`config.mk`:
```
export PLATFORM = asap7
export DESIGN_NAME = toy_bus_arb_node_mem
export DESIGN_NICKNAME = d
export VERILOG_FILES = /design/src/rtl/toy_bus_arb_node_mem.sv
export SDC_FILE = /design/constraint.sdc
export NUM_CORES = 1
export LEC_CHECK = 0
export BUFFER_PORTS_ARGS = -buffer_cell BUFx2_ASAP7_75t_R
export CAP_MARGIN = 10
export CORE_AREA = 1 1 19.9 20.1
export CORNER = BC
export CTS_BUF_LIST = BUFx8_ASAP7_75t_R
export CTS_CLUSTER_SIZE = 20
export DETAILED_ROUTE_END_ITERATION = 8
export DIE_AREA = 0 0 20.9 21.1
export SYNTH_ARGS = -nofsm -noshare
export SYNTH_HDL_FRONTEND = slang
export SYNTH_SLANG_ARGS = --single-unit
```
`constraint.sdc`:
```
# times in ps, capacitances in fF
create_clock -name clk -period 310 [get_ports clk]
set_clock_uncertainty 5 [all_clocks]
set_input_delay 31 -clock clk [delete_from_list [all_inputs] [get_ports clk]]
set_output_delay 31 -clock clk [all_outputs]
set_load 5 [all_outputs]
```
`src/rtl/toy_bus_arb_node_mem.sv`:
```
// -----------------------------------------------------------------------------
// toy_bus_arb_node_mem
//   Four-port round-robin request arbiter in front of a single memory target.
//   Requests from in0..in3 are merged onto out0_req_*. Acks from out0_ack_* are
//   routed back to the port whose PORTn_ID matches out0_ack_tgt_id. Acks that
//   match no port are dropped.
//
//   Optional feature (macro TOY_BUS_ARB_OUT_REG_EN):
//     defined   : out0_req_* is driven from a 1-entry register slice (latency 1,
//                 full throughput).
//     undefined : out0_req_* is a combinational mux of the granted input
//                 (latency 0).
//
// Ports
//   clk, rst_n                     clock, asynchronous active-low reset
//   inN_req_vld / inN_req_rdy      upstream request handshake (N = 0..3)
//   inN_req_addr/strb/data/opcode/src_id/tgt_id   upstream request payload
//   inN_ack_vld / inN_ack_rdy      upstream ack handshake
//   inN_ack_opcode/data/src_id/tgt_id             ack payload (broadcast)
//   out0_req_vld / out0_req_rdy    request to the memory target, plus payload
//   out0_ack_vld / out0_ack_rdy    ack from the memory target, plus payload
//   ack_route_err                  one-cycle pulse after an ack is dropped
// -----------------------------------------------------------------------------
module toy_bus_arb_node_mem #(
  parameter logic [3:0] PORT0_ID  = 4'd0,
  parameter logic [3:0] PORT1_ID  = 4'd1,
  parameter logic [3:0] PORT2_ID  = 4'd2,
  parameter logic [3:0] PORT3_ID  = 4'd3,
  parameter int         MAX_OUTST = 4
) (
  input  logic        clk,
  input  logic        rst_n,
  // upstream port 0
  input  logic        in0_req_vld,
  output logic        in0_req_rdy,
  input  logic [31:0] in0_req_addr,
  input  logic [3:0]  in0_req_strb,
  input  logic [31:0] in0_req_data,
  input  logic        in0_req_opcode,
  input  logic [3:0]  in0_req_src_id,
  input  logic [3:0]  in0_req_tgt_id,
  output logic        in0_ack_vld,
  input  logic        in0_ack_rdy,
  output logic        in0_ack_opcode,
  output logic [31:0] in0_ack_data,
  output logic [3:0]  in0_ack_src_id,
  output logic [3:0]  in0_ack_tgt_id,
  // upstream port 1
  input  logic        in1_req_vld,
  output logic        in1_req_rdy,
  input  logic [31:0] in1_req_addr,
  input  logic [3:0]  in1_req_strb,
  input  logic [31:0] in1_req_data,
  input  logic        in1_req_opcode,
  input  logic [3:0]  in1_req_src_id,
  input  logic [3:0]  in1_req_tgt_id,
  output logic        in1_ack_vld,
  input  logic        in1_ack_rdy,
  output logic        in1_ack_opcode,
  output logic [31:0] in1_ack_data,
  output logic [3:0]  in1_ack_src_id,
  output logic [3:0]  in1_ack_tgt_id,
  // upstream port 2
  input  logic        in2_req_vld,
  output logic        in2_req_rdy,
  input  logic [31:0] in2_req_addr,
  input  logic [3:0]  in2_req_strb,
  input  logic [31:0] in2_req_data,
  input  logic        in2_req_opcode,
  input  logic [3:0]  in2_req_src_id,
  input  logic [3:0]  in2_req_tgt_id,
  output logic        in2_ack_vld,
  input  logic        in2_ack_rdy,
  output logic        in2_ack_opcode,
  output logic [31:0] in2_ack_data,
  output logic [3:0]  in2_ack_src_id,
  output logic [3:0]  in2_ack_tgt_id,
  // upstream port 3
  input  logic        in3_req_vld,
  output logic        in3_req_rdy,
  input  logic [31:0] in3_req_addr,
  input  logic [3:0]  in3_req_strb,
  input  logic [31:0] in3_req_data,
  input  logic        in3_req_opcode,
  input  logic [3:0]  in3_req_src_id,
  input  logic [3:0]  in3_req_tgt_id,
  output logic        in3_ack_vld,
  input  logic        in3_ack_rdy,
  output logic        in3_ack_opcode,
  output logic [31:0] in3_ack_data,
  output logic [3:0]  in3_ack_src_id,
  output logic [3:0]  in3_ack_tgt_id,
  // memory target
  output logic        out0_req_vld,
  input  logic        out0_req_rdy,
  output logic [31:0] out0_req_addr,
  output logic [3:0]  out0_req_strb,
  output logic [31:0] out0_req_data,
  output logic        out0_req_opcode,
  output logic [3:0]  out0_req_src_id,
  output logic [3:0]  out0_req_tgt_id,
  input  logic        out0_ack_vld,
  output logic        out0_ack_rdy,
  input  logic        out0_ack_opcode,
  input  logic [31:0] out0_ack_data,
  input  logic [3:0]  out0_ack_src_id,
  input  logic [3:0]  out0_ack_tgt_id,
  output logic        ack_route_err
);

  localparam logic [15:0] PORT_IDS  = {PORT3_ID, PORT2_ID, PORT1_ID, PORT0_ID};
  localparam logic [3:0]  MAX_OUT_W = 4'(MAX_OUTST);

  // ---------------------------------------------------------------------------
  // Gather the four upstream ports into indexable arrays
  // ---------------------------------------------------------------------------
  logic [3:0]  w_req_vld;
  logic [31:0] w_req_addr [4];
  logic [3:0]  w_req_strb [4];
  logic [31:0] w_req_data [4];
  logic        w_req_op   [4];
  logic [3:0]  w_req_src  [4];
  logic [3:0]  w_req_tgt  [4];
  logic [3:0]  w_req_rdy;
  logic [3:0]  w_ack_rdy;
  logic [3:0]  w_ack_vld;

  assign w_req_vld  = {in3_req_vld, in2_req_vld, in1_req_vld, in0_req_vld};
  assign w_req_addr[0] = in0_req_addr;   assign w_req_addr[1] = in1_req_addr;
  assign w_req_addr[2] = in2_req_addr;   assign w_req_addr[3] = in3_req_addr;
  assign w_req_strb[0] = in0_req_strb;   assign w_req_strb[1] = in1_req_strb;
  assign w_req_strb[2] = in2_req_strb;   assign w_req_strb[3] = in3_req_strb;
  assign w_req_data[0] = in0_req_data;   assign w_req_data[1] = in1_req_data;
  assign w_req_data[2] = in2_req_data;   assign w_req_data[3] = in3_req_data;
  assign w_req_op[0]   = in0_req_opcode; assign w_req_op[1]   = in1_req_opcode;
  assign w_req_op[2]   = in2_req_opcode; assign w_req_op[3]   = in3_req_opcode;
  assign w_req_src[0]  = in0_req_src_id; assign w_req_src[1]  = in1_req_src_id;
  assign w_req_src[2]  = in2_req_src_id; assign w_req_src[3]  = in3_req_src_id;
  assign w_req_tgt[0]  = in0_req_tgt_id; assign w_req_tgt[1]  = in1_req_tgt_id;
  assign w_req_tgt[2]  = in2_req_tgt_id; assign w_req_tgt[3]  = in3_req_tgt_id;
  assign w_ack_rdy     = {in3_ack_rdy, in2_ack_rdy, in1_ack_rdy, in0_ack_rdy};

  assign in0_req_rdy = w_req_rdy[0];
  assign in1_req_rdy = w_req_rdy[1];
  assign in2_req_rdy = w_req_rdy[2];
  assign in3_req_rdy = w_req_rdy[3];
  assign in0_ack_vld = w_ack_vld[0];
  assign in1_ack_vld = w_ack_vld[1];
  assign in2_ack_vld = w_ack_vld[2];
  assign in3_ack_vld = w_ack_vld[3];

  // ---------------------------------------------------------------------------
  // Arbitration state
  // ---------------------------------------------------------------------------
  logic [1:0] r_ptr;       // round-robin priority pointer
  logic       r_lock;      // grant held from the previous cycle
  logic [1:0] r_gnt_idx;   // port held while r_lock is set
  logic [2:0] r_outst;     // requests accepted by the target, not yet acked

  logic       w_rr_found;
  logic [1:0] w_rr_idx;
  logic       w_gnt_vld;
  logic [1:0] w_gnt_idx;
  logic [3:0] w_inflight;
  logic       w_below;
  logic       w_stage_rdy;
  logic       w_take;      // request handshake on the granted upstream port
  logic       w_out_hs;    // request handshake on out0
  logic       w_ack_hs;    // ack handshake on out0

  // Search the ports starting at the pointer; first requester wins.
  // NOTE: every always_comb output gets a default before any branch so no
  // path leaves it unassigned, which would otherwise infer a latch.
  always_comb begin
    w_rr_found = 1'b0;
    w_rr_idx   = r_ptr;
    for (int i = 0; i < 4; i++) begin
      logic [1:0] cand;
      cand = r_ptr + 2'(i);
      if (!w_rr_found && w_req_vld[cand]) begin
        w_rr_found = 1'b1;
        w_rr_idx   = cand;
      end
    end
  end

  assign w_gnt_idx = r_lock ? r_gnt_idx : w_rr_idx;
  assign w_gnt_vld = r_lock ? w_req_vld[r_gnt_idx] : w_rr_found;

  // An entry sitting in the register slice counts as in flight as well, so the
  // target never sees more than MAX_OUTST requests it has not acked.
`ifdef TOY_BUS_ARB_OUT_REG_EN
  logic r_slc_vld;
  assign w_inflight = {1'b0, r_outst} + {3'b000, r_slc_vld};
`else
  assign w_inflight = {1'b0, r_outst};
`endif
  assign w_below = (w_inflight < MAX_OUT_W);

  // rst_n gates the ready/valid outputs directly so they are 0 for the whole
  // reset interval, not only after the first clock edge.
  assign w_take = rst_n && w_gnt_vld && w_below && w_stage_rdy;

  always_comb begin
    w_req_rdy = 4'b0000;
    if (rst_n && w_gnt_vld && w_below && w_stage_rdy) w_req_rdy[w_gnt_idx] = 1'b1;
  end

  // ---------------------------------------------------------------------------
  // Output stage
  // ---------------------------------------------------------------------------
`ifdef TOY_BUS_ARB_OUT_REG_EN
  logic [31:0] r_slc_addr;
  logic [3:0]  r_slc_strb;
  logic [31:0] r_slc_data;
  logic        r_slc_op;
  logic [3:0]  r_slc_src;
  logic [3:0]  r_slc_tgt;

  // Accept when empty, or when the current entry leaves this same cycle.
  assign w_stage_rdy = !r_slc_vld || out0_req_rdy;
  assign w_out_hs    = r_slc_vld && out0_req_rdy;

  always_ff @(posedge clk or negedge rst_n) begin
    if (!rst_n)        r_slc_vld <= 1'b0;
    else if (w_take)   r_slc_vld <= 1'b1;
    else if (w_out_hs) r_slc_vld <= 1'b0;
  end

  // NOTE: payload is qualified by r_slc_vld, so it carries no reset; only the
  // control bit needs one.
  always_ff @(posedge clk) begin
    if (w_take) begin
      r_slc_addr <= w_req_addr[w_gnt_idx];
      r_slc_strb <= w_req_strb[w_gnt_idx];
      r_slc_data <= w_req_data[w_gnt_idx];
      r_slc_op   <= w_req_op[w_gnt_idx];
      r_slc_src  <= w_req_src[w_gnt_idx];
      r_slc_tgt  <= w_req_tgt[w_gnt_idx];
    end
  end

  assign out0_req_vld    = r_slc_vld;
  assign out0_req_addr   = r_slc_addr;
  assign out0_req_strb   = r_slc_strb;
  assign out0_req_data   = r_slc_data;
  assign out0_req_opcode = r_slc_op;
  assign out0_req_src_id = r_slc_src;
  assign out0_req_tgt_id = r_slc_tgt;
`else
  assign w_stage_rdy     = out0_req_rdy;
  assign out0_req_vld    = rst_n && w_gnt_vld && w_below;
  assign w_out_hs        = out0_req_vld && out0_req_rdy;
  assign out0_req_addr   = w_req_addr[w_gnt_idx];
  assign out0_req_strb   = w_req_strb[w_gnt_idx];
  assign out0_req_data   = w_req_data[w_gnt_idx];
  assign out0_req_opcode = w_req_op[w_gnt_idx];
  assign out0_req_src_id = w_req_src[w_gnt_idx];
  assign out0_req_tgt_id = w_req_tgt[w_gnt_idx];
`endif

  // ---------------------------------------------------------------------------
  // Ack routing: scan high to low so the lowest matching port wins.
  // ---------------------------------------------------------------------------
  logic       w_ack_hit;
  logic [1:0] w_ack_sel;

  always_comb begin
    w_ack_hit = 1'b0;
    w_ack_sel = 2'd0;
    for (int i = 3; i >= 0; i--) begin
      if (out0_ack_tgt_id == PORT_IDS[i*4 +: 4]) begin
        w_ack_hit = 1'b1;
        w_ack_sel = 2'(i);
      end
    end
  end

  always_comb begin
    w_ack_vld = 4'b0000;
    if (out0_ack_vld && w_ack_hit) w_ack_vld[w_ack_sel] = 1'b1;
  end

  // Unroutable acks are always consumed so they cannot block the target.
  assign out0_ack_rdy = w_ack_hit ? w_ack_rdy[w_ack_sel] : 1'b1;
  assign w_ack_hs     = out0_ack_vld && out0_ack_rdy;

  assign in0_ack_opcode = out0_ack_opcode;
  assign in1_ack_opcode = out0_ack_opcode;
  assign in2_ack_opcode = out0_ack_opcode;
  assign in3_ack_opcode = out0_ack_opcode;
  assign in0_ack_data   = out0_ack_data;
  assign in1_ack_data   = out0_ack_data;
  assign in2_ack_data   = out0_ack_data;
  assign in3_ack_data   = out0_ack_data;
  assign in0_ack_src_id = out0_ack_src_id;
  assign in1_ack_src_id = out0_ack_src_id;
  assign in2_ack_src_id = out0_ack_src_id;
  assign in3_ack_src_id = out0_ack_src_id;
  assign in0_ack_tgt_id = out0_ack_tgt_id;
  assign in1_ack_tgt_id = out0_ack_tgt_id;
  assign in2_ack_tgt_id = out0_ack_tgt_id;
  assign in3_ack_tgt_id = out0_ack_tgt_id;

  // ---------------------------------------------------------------------------
  // Sequential state
  // ---------------------------------------------------------------------------
  logic r_route_err;
  assign ack_route_err = r_route_err;

  // NOTE: state registers use non-blocking assignments so every flop samples
  // values from before the edge, independent of statement order.
  always_ff @(posedge clk or negedge rst_n) begin
    if (!rst_n) begin
      r_ptr       <= 2'd0;
      r_lock      <= 1'b0;
      r_gnt_idx   <= 2'd0;
      r_outst     <= 3'd0;
      r_route_err <= 1'b0;
    end else begin
      // Hold the grant until the granted request is actually taken, keeping
      // out0 payload stable while the target back-pressures.
      r_lock    <= w_gnt_vld && !w_take;
      r_gnt_idx <= w_gnt_idx;
      if (w_take) r_ptr <= w_gnt_idx + 2'd1;

      // Saturating counter; simultaneous inc and dec hold.
      if (w_out_hs && !w_ack_hs) begin
        if (r_outst != 3'd7) r_outst <= r_outst + 3'd1;
      end else if (w_ack_hs && !w_out_hs) begin
        if (r_outst != 3'd0) r_outst <= r_outst - 3'd1;
      end

      r_route_err <= out0_ack_vld && !w_ack_hit;
    end
  end

endmodule

```
==> flow_summary_export.csv <==
group,metric,value,unit
run_status,run_status,"finished, violations left",
run_status,failing_checks,"negative setup slack",
worst_setup_path,critical_path_buf_inv_count,5,
detailed_routing,route.antenna.remaining_nets,0,
layout,final_layout_size_suffix_gt1_share,77.5,%
layout,num_antenna_cells,0,
layout,stdcell_area,103,µm²
worst_setup_path,worst_path_largest_cell_delay,45,ps
synthesis,synthMostInstantiatedCell,"AND2x2_ASAP7_75t_R",
global_routing,grt_total_usage,6.99,%
worst_setup_path,timing.critical_path.from_type,"flop",
detailed_routing,detail_route.vias_per_cell,6.48,
worst_setup_path,rr_endpoint,"r_outst[1]",
clock_network,cts.sink_count,9,
synthesis,post_synth_num_cell_types,30,
detailed_routing,drt-pass1-iter-count,3,
clock_network,tritoncts.num_buffers,3,
floorplan,die_height,21.1,µm
detailed_routing,dr_wl_m4,423,µm
global_routing,largest_net_degree_at_the_start_of_global_routing,80,
timing,final.setup.worst_slack,-19.1,ps
placed_design,inst_count_dp,1177,
worst_setup_path,critical_path.max_fanout,6,
placed_design,routabilityCongestion,0.567,
global_routing,overflow_left_after_global_routing,0,
clock_network,deepest_clock_path_buffer_count,2,
placed_design,portBuffers,427,
worst_setup_path,r2r_startpoint,"r_ptr[0]",
timing,slew_headroom,75.3,%
detailed_routing,drt-wirelength-per-cell,2.37,µm
synthesis,syn-cell-area,70.5,µm²
timing,finalCriticalPeriod,329,ps
worst_setup_path,reg2reg_depth,13,
clock_network,worst_skew_pair.late_latency,32,ps
timing,setup_repair_after_global_routing_missed_its_margin,"true",
job,maxCapViolations,0,
synthesis,synth_top_area_share,29.2,%
worst_setup_path,crit_path_top_delay_cell,"DFFASRHQNx1_ASAP7_75t_R",
detailed_routing,routed-via-count,7848,
layout,utilization,28.8,%
layout,area_delta_synth_final,45.7,%
worst_setup_path,cp_num_cells,12,
synthesis,post-synth-top-area-cell,"AND2x2_ASAP7_75t_R",
detailed_routing,postRouteWirelength,2870,µm
worst_setup_path,path_delay_family,"compound AO/OA/AOI/OAI gates",
global_routing,grt_first_pass_wirelength,4000,µm
detailed_routing,routedLengthm2,956,µm
worst_setup_path,crit_start,"r_ptr[0]",
global_routing,first_global_vias,7442,
synthesis,ys_seq_elements,9,
floorplan,core,356,µm²
clock_network,clkSlewWorstSetupHoldPaths,9,ps
timing,setup_viol,80,
synthesis,fraction_of_synthesis_flops_using_an_asynchronous_set_or_reset_pin,100,%
worst_setup_path,critical_path.endpoint_type,"output pin",
worst_setup_path,timing.critical_path.required,274,ps
worst_setup_path,r2r_setup_slk,11,ps
clock_network,cts_max_level,1,
synthesis,synthTopCellsByArea,"AND2x2_ASAP7_75t_R, BUFx2_ASAP7_75t_R, OA21x2_ASAP7_75t_R, AO21x1_ASAP7_75t_R, OR3x1_ASAP7_75t_R",
floorplan,die_w,20.9,µm
clock_network,clock_tree_from_tritoncts,"built",
min_path,hold_path.class,"in2async",
worst_setup_path,worstPathCellList,"BUFx6f, OR5x1, OA31x2, OA21x2, OA21x2, AO21x2, BUFx6f, INVx8, BUFx12f, OR3x1, OA21x2, BUFx6f",
synthesis,yosysWarnings,1,
worst_setup_path,worstPathArrival,293,ps
layout,design.final.nets,1434,
timing,final-max-slew-violation-count,0,
detailed_routing,m3_wirelength,1150,µm
floorplan,rows,70,
placed_design,post-dp-hpwl,2250,µm
timing,timing_worst_slew_pin_value,79.2,ps
layout,final_cells,1211,
worst_setup_path,cp-endpoint,"out0_req_addr[17]",
synthesis,syn_avg_cell_area,0.0894,µm²
synthesis,yosysSeqAreaShare,4.84,%
timing,report.final.hold_viol_count,0,
synthesis,synthesis.instances,788,
worst_setup_path,crit_type,"reg2out",
timing,fin_worst_hold_slack,5.51,ps
detailed_routing,drc,0,
timing,fmaxAchievable,3.04,GHz
floorplan,start_util,19.8,%
placed_design,placement.cell_area,93.4,µm²
floorplan,design.die.area,441,µm²
floorplan,floorplan.io_pins,613,
timing,timing.final.crit_share,106,%
detailed_routing,first_iter_violations,155,
synthesis,yosys-top-cells-count,"AND2x2_ASAP7_75t_R, BUFx2_ASAP7_75t_R, AO21x1_ASAP7_75t_R, OA21x2_ASAP7_75t_R, OR3x1_ASAP7_75t_R",
layout,nFillCells,1675,
clock_network,cts-root-buf,"BUFx8_ASAP7_75t_R",
synthesis,dominantRegCellSynth,"DFFASRHQNx1_ASAP7_75t_R",
## cells by family (layout without fill, tap and decap cells)
logic type	Yosys count	after routing	synth area share (%)
AO/OA/AOI/OAI	186	186	26.4
adder cells (fa/ha/maj)	1	1	0.290
buffers and inverters	242	517	24.7
flip-flops	9	9	4.84
other	1	9	0.0621
AND/OR/NAND/NOR	349	349	43.7
## worst reg2reg max path, stage by stage (launching register included)
cell	delay, ps
DFFASRHQNx1_ASAP7_75t_R	45
BUFx3_ASAP7_75t_R	17
BUFx3_ASAP7_75t_R	15
OR2x2_ASAP7_75t_R	16
OA211x2_ASAP7_75t_R	26
AO211x2_ASAP7_75t_R	18
OA211x2_ASAP7_75t_R	24
AND2x4_ASAP7_75t_R	18
INVx2_ASAP7_75t_R	8
FAx1_ASAP7_75t_R	29
BUFx3_ASAP7_75t_R	19
NAND2x1_ASAP7_75t_R	6
OA211x2_ASAP7_75t_R	26
AO221x1_ASAP7_75t_R	22
## placed cells by master (no fill, tap or decap), types with 6 or more instances in the layout
| cell type | count |
|---|---|
| BUFx2_ASAP7_75t_R | 355 |
| AND2x2_ASAP7_75t_R | 234 |
| OA21x2_ASAP7_75t_R | 83 |
| AO21x1_ASAP7_75t_R | 82 |
| OR3x1_ASAP7_75t_R | 81 |
| BUFx3_ASAP7_75t_R | 58 |
| BUFx6f_ASAP7_75t_R | 51 |
| INVx1_ASAP7_75t_R | 21 |
| BUFx12f_ASAP7_75t_R | 10 |
| DFFASRHQNx1_ASAP7_75t_R | 9 |
| TIEHIx1_ASAP7_75t_R | 9 |
| NAND2x1_ASAP7_75t_R | 8 |
| BUFx4f_ASAP7_75t_R | 8 |
| NOR2x1_ASAP7_75t_R | 7 |
| OA211x2_ASAP7_75t_R | 7 |
| AND3x1_ASAP7_75t_R | 6 |
## sequential cells by signal (all words and copies together) (netlist names)
name and flops:
r_ptr 2, r_outst 3, r_gnt_idx 2, ack_route_err 1
r_lock 1
## layer usage
| layer | share of wire [%] | track usage [%] | vias to the layer above |
|---|---|---|---|
| M6 | 1.9 | 1.56 | 14 |
| M7 | 0.035 | 0 | - |
| M4 | 15 | 3.70 | 353 |
| M2 | 33 | 14.3 | 3771 |
| M1 | - | - | 2989 |
| M3 | 40 | 11.9 | 617 |
| M5 | 10 | 3.91 | 104 |
## what timing repair did
| action | 4_1_cts | 5_1_grt |
|---|---|---|
| hold endpoints to repair | 9 | 0 |
| cloned | 5 | 9 |
| hold buffers | 1 | 0 |
| pin swaps | 0 | 7 |
| endpoints found under the setup margin | 77 | 81 |
| setup buffers | 8 | 10 |
| resized for setup | 93 | 114 |
## worst min path at each step
stage,end,depth (start not counted)
floorplan,ack_route_err,0
global placement,r_ptr[0],1
detailed placement,r_ptr[0],1
CTS,r_ptr[0],2
global route,r_ptr[1],2
finish,r_ptr[0],2
## cell type report
class / count / area (µm²) / share of cell area [%]
Multi-Input combinational cell: 536 / 49.8 / 48.5
Timing Repair Buffer: 484 / 42.7 / 41.6
Inverter: 24 / 1.22 / 1.19
Timing Repair inverter: 5 / 0.481 / 0.469
Tap cell: 140 / 4.08 / 3.98
Sequential cell: 9 / 3.41 / 3.32
Clock buffer: 3 / 0.525 / 0.511
Clock inverter: 1 / 0.0437 / 0.0426
Tie cell: 9 / 0.394 / 0.384
## metrics by stage
| step | setup WS [ps] | setup TNS (ps) |
|---|---|---|
| CTS | -19.4 | -1101 |
| floorplan | 1.70 | 0 |
| detailed placement | 3.06 | 0 |
| global route | -27.3 | -1784 |
| finish | -19.1 | -1154 |
| global placement | 7.14 | 0 |
Power is left out: the tool's default activity adds up to more than one toggle a clock period on the data nets, which glitch-free logic cannot reach.
